**config.mk**
```make
export PLATFORM = asap7
export DESIGN_NAME = axi_lite_arbiter_2to1
export DESIGN_NICKNAME = d
export VERILOG_FILES = /design/src/rtl/axi_lite_arbiter_2to1.sv
export SDC_FILE = /design/constraint.sdc
export NUM_CORES = 1
export LEC_CHECK = 0
export BUFFER_PORTS_ARGS = -buffer_cell BUFx4_ASAP7_75t_R
export CORE_MARGIN = 1
export CORE_UTILIZATION = 32
export CORNER = BC
export CTS_CLUSTER_DIAMETER = 8
export DETAILED_ROUTE_END_ITERATION = 8
export GPL_TIMING_DRIVEN = 0
export PLACE_DENSITY = 0.79
export SLEW_MARGIN = 40
export SYNTH_ARGS = -nofsm -noshare
export SYNTH_HDL_FRONTEND = slang
export SYNTH_SLANG_ARGS = --single-unit
```
**constraint.sdc**
```tcl
# times in ps, capacitances in fF
create_clock -name clk -period 190 [get_ports clk]
set_clock_uncertainty 10 [all_clocks]
set_input_delay 9.5 -clock clk [delete_from_list [all_inputs] [get_ports clk]]
set_output_delay 9.5 -clock clk [all_outputs]
set_load 2 [all_outputs]
```
**src/rtl/axi_lite_arbiter_2to1.sv**
```systemverilog
// Round-robin 2:1 AXI-Lite arbiter: one transaction in flight, granted master forwarded.
// Optional response watchdog is compiled in when ARB_TIMEOUT_EN is defined.
module axi_lite_arbiter_2to1 #(
  parameter int ADDR_WDTH      = 4,
  parameter int DATA_WDTH      = 32,
  parameter int RESP_WDTH      = 1,
  parameter int TIMEOUT_CYCLES = 64
) (
  input  logic                   clk,
  input  logic                   rst,
  input  logic [1:0]             m_ar_valid,
  output logic [1:0]             m_ar_ready,
  input  logic [2*ADDR_WDTH-1:0] m_ar_address,
  output logic [1:0]             m_r_valid,
  input  logic [1:0]             m_r_ready,
  output logic [DATA_WDTH-1:0]   m_r_data,
  output logic [RESP_WDTH-1:0]   m_r_resp,
  input  logic [1:0]             m_aw_valid,
  output logic [1:0]             m_aw_ready,
  input  logic [2*ADDR_WDTH-1:0] m_aw_address,
  input  logic [1:0]             m_w_valid,
  output logic [1:0]             m_w_ready,
  input  logic [2*DATA_WDTH-1:0] m_w_data,
  output logic [1:0]             m_b_valid,
  input  logic [1:0]             m_b_ready,
  output logic [RESP_WDTH-1:0]   m_b_resp,
  output logic                   s_ar_valid,
  input  logic                   s_ar_ready,
  output logic [ADDR_WDTH-1:0]   s_ar_address,
  input  logic                   s_r_valid,
  output logic                   s_r_ready,
  input  logic [DATA_WDTH-1:0]   s_r_data,
  input  logic [RESP_WDTH-1:0]   s_r_resp,
  output logic                   s_aw_valid,
  input  logic                   s_aw_ready,
  output logic [ADDR_WDTH-1:0]   s_aw_address,
  output logic                   s_w_valid,
  input  logic                   s_w_ready,
  output logic [DATA_WDTH-1:0]   s_w_data,
  input  logic                   s_b_valid,
  output logic                   s_b_ready,
  input  logic [RESP_WDTH-1:0]   s_b_resp,
  output logic                   grant_valid,
  output logic                   grant_id,
  output logic                   timeout_err
);

  typedef enum logic [2:0] {
    IDLE     = 3'd0,
    AR_PHASE = 3'd1,
    R_PHASE  = 3'd2,
    AW_PHASE = 3'd3,
    W_PHASE  = 3'd4,
    B_PHASE  = 3'd5
`ifdef ARB_TIMEOUT_EN
    ,
    TIMEOUT_RESP = 3'd6
`endif
  } state_e;

  state_e state_q, state_d;
  logic   grant_id_q, grant_id_d;
  logic   last_grant_q, last_grant_d;
  logic   g;
  logic   pick;
  logic [1:0] req;

  logic [ADDR_WDTH-1:0] ar_addr_g;
  logic [ADDR_WDTH-1:0] aw_addr_g;
  logic [DATA_WDTH-1:0] w_data_g;

`ifdef ARB_TIMEOUT_EN
  localparam int CNT_W = $clog2(TIMEOUT_CYCLES + 1);
  localparam logic [CNT_W-1:0] CNT_MAX = CNT_W'(TIMEOUT_CYCLES);
  logic [CNT_W-1:0] cnt_q, cnt_d;
  logic             to_rd_q, to_rd_d;
  logic             to_err_q, to_err_d;
`endif

  assign g   = grant_id_q;
  assign req = m_ar_valid | m_aw_valid;

  assign ar_addr_g = g ? m_ar_address[2*ADDR_WDTH-1:ADDR_WDTH]
                       : m_ar_address[ADDR_WDTH-1:0];
  assign aw_addr_g = g ? m_aw_address[2*ADDR_WDTH-1:ADDR_WDTH]
                       : m_aw_address[ADDR_WDTH-1:0];
  assign w_data_g  = g ? m_w_data[2*DATA_WDTH-1:DATA_WDTH]
                       : m_w_data[DATA_WDTH-1:0];

  assign grant_valid = (state_q != IDLE);
  assign grant_id    = grant_id_q;

  // Round-robin pick: a tie goes to the master not served last.
  always_comb begin
    pick = 1'b0;
    unique case (1'b1)
      (req == 2'b11): pick = ~last_grant_q;
      (req == 2'b10): pick = 1'b1;
      default:        pick = 1'b0;
    endcase
  end

  // Next state and channel forwarding for the granted master.
  always_comb begin
    state_d      = state_q;
    grant_id_d   = grant_id_q;
    last_grant_d = last_grant_q;
    m_ar_ready   = '0;
    m_r_valid    = '0;
    m_r_data     = '0;
    m_r_resp     = '0;
    m_aw_ready   = '0;
    m_w_ready    = '0;
    m_b_valid    = '0;
    m_b_resp     = '0;
    s_ar_valid   = 1'b0;
    s_ar_address = '0;
    s_r_ready    = 1'b0;
    s_aw_valid   = 1'b0;
    s_aw_address = '0;
    s_w_valid    = 1'b0;
    s_w_data     = '0;
    s_b_ready    = 1'b0;
`ifdef ARB_TIMEOUT_EN
    cnt_d    = '0;
    to_rd_d  = to_rd_q;
    to_err_d = to_err_q;
`endif
    case (state_q)
      IDLE: begin
        if (req != 2'b00) begin
          grant_id_d = pick;
          state_d    = m_ar_valid[pick] ? AR_PHASE : AW_PHASE;
        end
      end
      AR_PHASE: begin
        s_ar_valid    = m_ar_valid[g];
        s_ar_address  = ar_addr_g;
        m_ar_ready[g] = s_ar_ready;
        if (m_ar_valid[g] && s_ar_ready) state_d = R_PHASE;
      end
      R_PHASE: begin
        m_r_valid[g] = s_r_valid;
        s_r_ready    = m_r_ready[g];
        m_r_data     = s_r_data;
        m_r_resp     = s_r_resp;
        if (s_r_valid && m_r_ready[g]) begin
          state_d      = IDLE;
          last_grant_d = g;
        end
`ifdef ARB_TIMEOUT_EN
        if (!s_r_valid) begin
          cnt_d = cnt_q + CNT_W'(1);
          if (cnt_d == CNT_MAX) begin
            state_d = TIMEOUT_RESP;
            to_rd_d = 1'b1;
          end
        end
`endif
      end
      AW_PHASE: begin
        s_aw_valid    = m_aw_valid[g];
        s_aw_address  = aw_addr_g;
        m_aw_ready[g] = s_aw_ready;
        if (m_aw_valid[g] && s_aw_ready) state_d = W_PHASE;
      end
      W_PHASE: begin
        s_w_valid    = m_w_valid[g];
        s_w_data     = w_data_g;
        m_w_ready[g] = s_w_ready;
        if (m_w_valid[g] && s_w_ready) state_d = B_PHASE;
      end
      B_PHASE: begin
        m_b_valid[g] = s_b_valid;
        s_b_ready    = m_b_ready[g];
        m_b_resp     = s_b_resp;
        if (s_b_valid && m_b_ready[g]) begin
          state_d      = IDLE;
          last_grant_d = g;
        end
`ifdef ARB_TIMEOUT_EN
        if (!s_b_valid) begin
          cnt_d = cnt_q + CNT_W'(1);
          if (cnt_d == CNT_MAX) begin
            state_d = TIMEOUT_RESP;
            to_rd_d = 1'b0;
          end
        end
`endif
      end
`ifdef ARB_TIMEOUT_EN
      TIMEOUT_RESP: begin
        if (to_rd_q) begin
          m_r_valid[g] = 1'b1;
          if (m_r_ready[g]) begin
            state_d      = IDLE;
            last_grant_d = g;
            to_err_d     = 1'b1;
          end
        end else begin
          m_b_valid[g] = 1'b1;
          if (m_b_ready[g]) begin
            state_d      = IDLE;
            last_grant_d = g;
            to_err_d     = 1'b1;
          end
        end
      end
`endif
      default: state_d = IDLE;
    endcase
  end

  // State, grant and round-robin history registers.
  always_ff @(posedge clk) begin
    if (rst) begin
      state_q      <= IDLE;
      grant_id_q   <= 1'b0;
      last_grant_q <= 1'b1;
    end else begin
      state_q      <= state_d;
      grant_id_q   <= grant_id_d;
      last_grant_q <= last_grant_d;
    end
  end

`ifdef ARB_TIMEOUT_EN
  // Watchdog counter and sticky error flag.
  always_ff @(posedge clk) begin
    if (rst) begin
      cnt_q    <= '0;
      to_rd_q  <= 1'b0;
      to_err_q <= 1'b0;
    end else begin
      cnt_q    <= cnt_d;
      to_rd_q  <= to_rd_d;
      to_err_q <= to_err_d;
    end
  end

  assign timeout_err = to_err_q;
`else
  assign timeout_err = 1'b0;
`endif

endmodule

```
==> results of run 1 <==
-- power by group --
part           total (mW)  internal [mW]  switching [mW]
Combinational        1.20          0.774           0.427
Clock              0.0449         0.0276          0.0174
Sequential         0.0676         0.0586         0.00902
Total                1.31          0.861           0.454
-- cells in the mapped netlist --
cell type / instances
AND2x2: 126
AND3x1: 16
AND3x2: 1
AND4x1: 1
AND4x2: 1
AND5x1: 1
AO21x1: 52
AO21x2: 1
AO221x1: 1
AO32x1: 1
AOI211x1: 1
AOI21x1: 1
BUFx2: 18
BUFx6f: 2
DFFHQNx1: 5
INVx1: 7
INVx2: 2
INVx3: 1
NAND2x1: 2
NAND3x1: 1
NOR2x1: 2
OA21x2: 2
OR2x2: 1
OR3x1: 6
OR4x1: 1
TIELOx1: 1
-- timing repair --
action / CTS / global route
hold buffers: 2 / 0
setup endpoints to repair: 80 / 87
hold endpoints to repair: 4 / 0
gates resized for setup: 164 / 138
gates cloned: 7 / 2
setup buffers: 12 / 3
pin swaps: 36 / 17
-- area by class of cell --
type                    count  area, µm²
inverters                  10     0.5540
clock buffers               4     0.2916
plain buffers              20      3.426
fillers                   274      9.433
well taps                  62      1.808
repair buffers            247      29.31
tie cells                   1    0.04374
multi-input cells         218      24.16
flip-flops and latches      5      1.487
-- layout by cell type (no fill, tap or decap), types with 2 or more instances in the layout --
cell and instances:
BUFx4 145, AND3x4 5, AND3x1 11, BUFx2 10, AND2x2 56, BUFx12f 13, BUFx4f 10, DFFHQNx2 2
INVx3 2, NAND2x1 2, AO21x1 52, AND2x4 70, BUFx6f 82, OA21x2 2, BUFx3 11, OR3x1 6
DFFHQNx1 3, INVx1 6, NOR2x1 2
-- state kept, by name (all words and copies together), names as in the netlist --
signal	flops
state_q	3
grant_id	1
last_grant_q	1
-- through the flow --
stage	hold WS (ps)	worst slack (ps)	total power [mW]
after global routing	3.876	-19.85	1.346
after global placement	15.27	-13.25	0.8191
after detailed placement	15.19	-14.27	0.8236
final	5.111	-15.03	1.314
after floorplan	-5.235	0.3974	0.5293
after CTS	4.596	-14.23	1.071
-- worst max-delay path: stages, from the launching register on --
cell,delay (ps)
DFFHQNx2,55
INVx3,16
BUFx6f,15
AO21x1,15
AO21x1,13
AND4x2,28
BUFx3,14
AND4x1,22
AOI211x1,9
-- how the worst max path moves through the flow --
| stage | startpoint | endpoint | slack (ps) | cells after the start |
|---|---|---|---|---|
| after floorplan | grant_id | state_q[0] | 0.4 | 6 |
| after global placement | grant_id | state_q[0] | -13 | 6 |
| after detailed placement | grant_id | state_q[0] | -14 | 6 |
| after CTS | grant_id | state_q[1] | -14 | 8 |
| after global routing | grant_id | s_aw_address[2] | -20 | 6 |
| final | grant_id | state_q[1] | -15 | 8 |
-- per-layer routing --
metal / GRT usage (%) / part of all wire [%] / vias to the layer above
M6: 0 / 0 / 0
M1: - / - / 1328
M7: 0 / 0 / -
M5: 6.539 / 7.8 / 0
M2: 23.84 / 31 / 1643
M3: 22.85 / 45 / 342
M4: 7.568 / 16 / 114
-- cell families (layout without fill, tap and decap cells) --
logic type | count (synthesis) | after routing | synth area share (%)
AND/OR/NAND/NOR | 159 | 159 | 60.98
AO/OA/AOI/OAI | 59 | 59 | 23.42
buffers and inverters | 30 | 281 | 9.091
flip-flops | 5 | 5 | 6.313
other | 1 | 1 | 0.1894
==> results.cfg, run 1 <==
[yosys]
synth_cells = 254
ys_ff_latch = 5
synth.distinct_cells = 26
netlist_area_um2 = 23.10
synth_fp_nets = 385
seq_area_frac_synth_pct = 6.313
postSynthAreaPerCell_um2 = 0.09093
ys_warn_count = 1
synth_top_area_share_pct = 47.73
synth_area_leader_cell = AND2x2
netlist_top_cells_area = AND2x2 (48%), AO21x1 (20%), DFFHQNx1 (6.3%), AND3x1 (6.1%), BUFx2 (5.7%)

[layout]
area_growth_pct = 164.5
layout-drive-gt1-share_pct = 81.98
final_util_pct = 86.62
n_antenna_cell = 0
final_area_um2 = 61.08
stdcell_count = 567
nets = 637

[timing]
grt_setup_unrepaired = true
hold_violations = 0
period_share_pct = 107.9
max_slew_margin_pct = 88.55
slew_viol_final = 0
period_minus_slack_ps = 205.0
setup_viol = 74
setup_slack_ps = -15.03
tightestPinTransition_ps = 36.65
fin_setup_tns_ps = -574.2
clock.fmax_ghz = 4.877

[floorplan]
die_h_um = 10.50
rows = 31
dieArea_um2 = 110.1
ios = 223
dieWidth_um = 10.50
start_util_pct = 32.75
core_um2 = 70.51

[grt]
grt_pass1_vias = 3288
grt_max_degree = 11
grt-ovfl-total = 0
grt_pass1_wl_um = 1723
grt_usage_pct = 12.33

[detailed_routing]
m3_length_um = 609
wl_m4_um = 208
remaining_drc_errors = 0
wl_per_cell_um = 2.365
wirelength_um = 1341
num_vias = 3427
wl_m2_um = 417
dr.pass1.iters = 3
avgViaCountPerCell = 6.044
initialDrtViolationCount = 62
ant_nets = 0

[outcome]
outcome = finished with violations
violations = negative setup slack

[place]
gp_congestion = 0.5887
dpl-instance-area_um2 = 47.49
dpl.hpwl_um = 913.1
io_buffers = 221
place_inst = 537

[critical_path]
start_kind = register
arrival_ps = 216
regToRegStartpoint = grant_id
crit_required_ps = 201
cp-end-kind = register
r2r_slack_ps = -15
r2r-end = state_q[1]
crit_type = reg2reg
worst-path-max-fanout = 6
r2r.worst_path.cells = 8

[pwr]
power_density_nw_per_um2 = 21520
vdd_drop_max_mv = 5.348
p_leak_nw = 59.72

[clock_network]
cts_sinks = 5
htree_levels = 1
cts-root-buf = BUFx2
cts_buffers = 3
clk_latency_ps = 27
clock_path_buffers = 2
clk_pin_slew_ps = 10
cts_tree = built

[hold_path]
min_path_cells = 3
whs_endpoint = last_grant_q
min_from = rst
hold_path.class = in2reg

[run]
cap_violations = 0
Note: power is estimated with default switching activity, not from simulation.
==> run 2: changes to the inputs <==
- CELL_PAD_IN_SITES_DETAIL_PLACEMENT: default -> 2
- CELL_PAD_IN_SITES_GLOBAL_PLACEMENT: default -> 2
- CORE_UTILIZATION: 32 -> 14
- PLACE_DENSITY: 0.79 -> default
- PLACE_DENSITY_LB_ADDON: default -> 0.1
==> run 2 against run 1 <==
  * The run still ends with negative setup slack unresolved
  * Sequential power down 1%
  * First-iteration DRC count down 44%
  * Fmax down 0.73%
  * Via count down 6.1%
  * Largest cell class unchanged
  * Largest power group unchanged
==> results.cfg, run 2 (synthesis results as in run 1) <==
[place]
io_buffers = 221
dpl-instance-area_um2 = 48.42
gp_congestion = 0.5378
dpl.hpwl_um = 1115

[outcome]
outcome = finished with violations
violations = negative setup slack

[grt]
grt_pass1_wl_um = 1979
grt_pass1_vias = 3527
grt-ovfl-total = 0
grt_usage_pct = 7.051
grt_max_degree = 11

[timing]
setup_slack_ps = -16.55
grt_setup_unrepaired = true
slew_viol_final = 0
tightestPinTransition_ps = 29.58
clock.fmax_ghz = 4.842
hold_violations = 0
period_share_pct = 108.7
period_minus_slack_ps = 206.5
whs_ps = 1.325
max_slew_margin_pct = 90.76
setup_viol = 76

[layout]
nets = 631
final_common_cell = BUFx4
multiInputGateArea_um2 = 22.41
layout-drive-gt1-share_pct = 82.16
final_cell_mix = BUFx4 (172), AND2x2 (87), BUFx6f (56)
regMostFlops = state_q
n_antenna_cell = 0
fillers = 979
final_area_um2 = 58.42
layout.area.seq_um2 = 1.487
largest_reg_flops = 3
area_growth_pct = 153.0

[critical_path]
worst-path-max-fanout = 10
arrival_ps = 187
start_kind = register
crit_slowest_cell = DFFHQNx2
path_buf_inv = 3
crit_required_ps = 171
crit_chain = BUFx6f > BUFx6f > AND2x2 > AO21x1 > AND2x2 > BUFx4
cp_top_family = buffers and inverters
critPathMaxStageDelay_ps = 51
crit_type = reg2out
cp-end-kind = output port

[floorplan]
start_util_pct = 14.22
rows = 47
die_h_um = 14.84
ios = 223
dieArea_um2 = 220.3
core_um2 = 162.4
dieWidth_um = 14.84

[detailed_routing]
dr.pass1.iters = 2
wl_per_cell_um = 2.221
wirelength_um = 1317
remaining_drc_errors = 0
initialDrtViolationCount = 35
ant_nets = 0
num_vias = 3218
avgViaCountPerCell = 5.427

[clock_network]
cts_sinks = 5
cts_buffers = 3
clk_pin_slew_ps = 9
htree_levels = 1
clock_path_buffers = 2
cts_tree = built
clk_latency_ps = 34
cts-root-buf = BUFx4

[run]
cap_violations = 0

[pwr]
vdd_drop_max_mv = 3.606
p_sw_mw = 0.4232
p_clk_share_pct = 5.0
combPwrFrac_pct = 89.7
power_density_nw_per_um2 = 21230
p_leak_nw = 52.88
swShare_pct = 34.13
internal-power_mw = 0.8168
seq_power_share_pct = 5.4

[hold_path]
hold_path.class = in2reg
[run 2: cell types whose count changed in the layout (fill, tap and decap cells not counted), moves of 2 or more]
| cell | previous run | this run |
|---|---|---|
| BUFx4 | 145 | 172 |
| BUFx4f | 10 | 12 |
| AND2x2 | 56 | 87 |
| BUFx6f | 82 | 56 |
| BUFx3 | 11 | 8 |
| BUFx2 | 10 | 6 |
| AND2x4 | 70 | 39 |
| BUFx12f | 13 | 11 |
[run 2: layout make-up]
| class | count | area share [%] |
|---|---|---|
| tie | 1 | 0.07487 |
| inverter | 10 | 1.023 |
| tap | 94 | 4.692 |
| clock buffer | 4 | 0.6489 |
| timing repair buffer | 241 | 46.67 |
| multi-input combinational | 218 | 38.36 |
| sequential | 5 | 2.546 |
| buffer | 20 | 5.990 |
[run 2: final timing paths]
check             startpoint            to  slack, ps  depth (start not counted)
setup reg to reg    grant_id    state_q[0]        -14                          7
hold / removal           rst    state_q[2]          1                          4
setup / recovery    grant_id  s_w_data[14]        -17                          6
hold reg to reg   state_q[1]    state_q[1]         45                          2
[run 2: per-layer routing]
layer	global-route usage, %	wire length [µm]	share of wire [%]
M7	0	0	0
M2	11.98	432	33
M5	3.247	113	8.6
M4	5.341	176	13
M6	0	0	0
M3	14.04	594	45
[run 2: power groups by stage]
stage	Clock (mW)	Sequential, mW	Combinational [mW]
6_report	0.0614	0.0669	1.11
5_1_grt	0.0644	0.0676	1.16
4_1_cts	0.0619	0.0671	1.09
3_5_place_dp	0	0.0686	0.771
3_3_place_gp	0	0.0690	0.767
2_1_floorplan	0	0.0672	0.462
[run 2: tightest hold or removal path, stage by stage]
cell    delay [ps]
BUFx2           10
BUFx4           17
INVx1            6
AND3x1          11
[run 2: timing repair]
item	4_1_cts	5_1_grt
setup buffers	12	1
gates resized for setup	197	27
pin swaps	28	25
setup endpoints to repair	90	93
hold endpoints to repair	5	0
hold buffers	2	0
cloned	6	0
[run 2: stage by stage]
step / power, mW / util (%) / worst slack, ps / cells / setup TNS [ps]
after CTS: 1.221 / 35.35 / -17.99 / 593 / -882.0
final: 1.240 / 35.97 / -16.55 / 593 / -868.9
after floorplan: 0.5293 / - / 0.3974 / 254 / 0
after detailed placement: 0.8401 / 29.81 / -14.68 / 569 / -285.3
after global placement: 0.8363 / 29.81 / -16.99 / 569 / -330.8
after global routing: 1.287 / 35.97 / -23.85 / 593 / -1359
==> run 3: changes to the inputs <==
- BUFFER_PORTS_ARGS: -buffer_cell BUFx4_ASAP7_75t_R -> default
- CAP_MARGIN: default -> 20
- CORE_UTILIZATION: 14 -> 28
- DONT_BUFFER_PORTS: default -> 1
- clock period: 190 -> 210 ps (I/O delays scaled with it)
==> run 3 against run 2 <==
  * The run now ends clean
  * Combinational power fell by 58%
  * Die area shrank 44%
  * Sequential cell count unchanged
  * Routed wire length is 33% lower
  * Worst hold slack got worse by 1.0 ps
  * Register-to-register slack gained 23 ps
  * Final area shrank 55%
==> results.cfg, run 3 (synthesis results as in run 1) <==
[clock_network]
cts_buffers = 3
clk_pin_slew_ps = 10
clock_path_buffers = 2
htree_levels = 1
clk_latency_ps = 27
cts-root-buf = BUFx2
cts_tree = built
cts_sinks = 5
post-cts-setup-buffer-count = 0

[detailed_routing]
dr.pass1.iters = 3
wirelength_um = 880
wl_per_cell_um = 2.667
num_vias = 2236
ant_nets = 0
remaining_drc_errors = 0
avgViaCountPerCell = 6.776
initialDrtViolationCount = 17

[layout]
final_area_um2 = 26.03
n_antenna_cell = 0
regMostFlops = state_q
fillers = 551
final_cell_mix = AND2x2 (126), AO21x1 (51), BUFx2 (18)
final_common_cell = AND2x2
largest_reg_flops = 3
nets = 396
area_growth_pct = 12.69
layout-drive-gt1-share_pct = 64.02

[critical_path]
cp-end-kind = output port
path_buf_inv = 2
worst-path-max-fanout = 10
crit_chain = INVx1 > AND3x2 > BUFx2 > AND2x2
arrival_ps = 183
r2r_slack_ps = 9
crit_type = reg2out
critPathMaxStageDelay_ps = 52
crit_required_ps = 190
crit_slowest_cell = DFFHQNx2
cp_top_family = simple AND/OR/NAND/NOR gates
start_kind = register

[floorplan]
die_h_um = 11.08
start_util_pct = 28.74
dieArea_um2 = 122.8
dieWidth_um = 11.08
ios = 223
rows = 33
core_um2 = 80.35

[grt]
grt-ovfl-total = 0
grt_usage_pct = 8.260
grt_pass1_vias = 2444
grt_max_degree = 11
grt_pass1_wl_um = 1300

[place]
dpl_worst_slack_ps = -2.789
dpl.hpwl_um = 774.5
io_buffers = 0
dpl-instance-area_um2 = 25.02
gp_congestion = 0.5700

[pwr]
vdd_drop_max_mv = 3.366
p_sw_mw = 0.2608
p_leak_nw = 19.99
swShare_pct = 45.50
seq_power_share_pct = 10.8
p_clk_share_pct = 7.3
internal-power_mw = 0.3124
power_density_nw_per_um2 = 22030
combPwrFrac_pct = 81.9

[run]
cap_violations = 0

[timing]
period_share_pct = 96.77
period_minus_slack_ps = 203.2
slew_viol_final = 0
grt_setup_unrepaired = false
setup_slack_ps = 6.780
hold_violations = 0
clock.fmax_ghz = 4.921
setup_viol = 0
max_slew_margin_pct = 87.56
fin_setup_tns_ps = 0
tightestPinTransition_ps = 39.80

[outcome]
outcome = complete, no violations

[hold_path]
hold_path.class = in2reg
-- run 3: changes by cell type in the layout (fill, tap and decap cells not counted), sizes merged --
cell	before	now
BUF	265	30
-- run 3: path summary, 6_finish.rpt --
kind | startpoint | to | depth (start not counted)
max | state_q[2] | s_w_data[6] | 4
min | s_b_valid | last_grant_q | 3
max reg2reg | grant_id | state_q[1] | 7
min reg2reg | state_q[0] | state_q[0] | 3
-- run 3: power by group through the flow --
stage	clock [mW]	combinational (mW)	sequential [mW]
5_1_grt	0.0446	0.494	0.0627
2_1_floorplan	0	0.418	0.0602
4_1_cts	0.0414	0.468	0.0614
3_3_place_gp	0	0.457	0.0618
6_report	0.0419	0.469	0.0620
3_5_place_dp	0	0.459	0.0618
-- run 3: per-stage QoR --
stage	utilization, %	std cells	hold WS, ps	total power, mW
floorplan	-	254	-4.766	0.4783
global placement	31.14	320	-4.197	0.5188
detailed placement	31.14	320	-4.048	0.5205
CTS	32.12	330	1.092	0.5707
global route	32.39	330	1.287	0.6017
finish	32.39	330	0.2865	0.5732
-- run 3: worst register-to-register path, stage by stage, from the launching register on --
cell and delay, ps:
DFFHQNx2 57, INVx3 16, AO21x2 19, AO21x1 16, AND4x2 29, AND4x1 25, AOI211x1 9, BUFx2 16
-- run 3: layout make-up --
class | instances | area, µm² | area share [%]
multi-input cells | 218 | 19.52 | 75.01
well taps | 66 | 1.925 | 7.395
plain buffers | 20 | 1.808 | 6.947
flip-flops and latches | 5 | 1.487 | 5.714
inverters | 10 | 0.5103 | 1.961
repair buffers | 6 | 0.4374 | 1.681
clock buffers | 4 | 0.2916 | 1.120
tie cells | 1 | 0.04374 | 0.1681
-- run 3: metal layers --
metal	part of all wire [%]	routed length (µm)	up-vias	global-route usage, %
M3	35	309	264	13.39
M7	0	0	-	0
M2	35	310	1033	16.06
M1	-	-	846	-
M5	11	94	0	5.154
M6	0	0	0	0
M4	19	165	93	6.767
-- run 3: timing repair --
| action | CTS | global route |
|---|---|---|
| pin swaps | 0 | 1 |
| setup endpoints to repair | 41 | 48 |
| endpoints found under the hold margin | 5 | 0 |
| gates resized for setup | 4 | 13 |
| hold buffers | 6 | 0 |
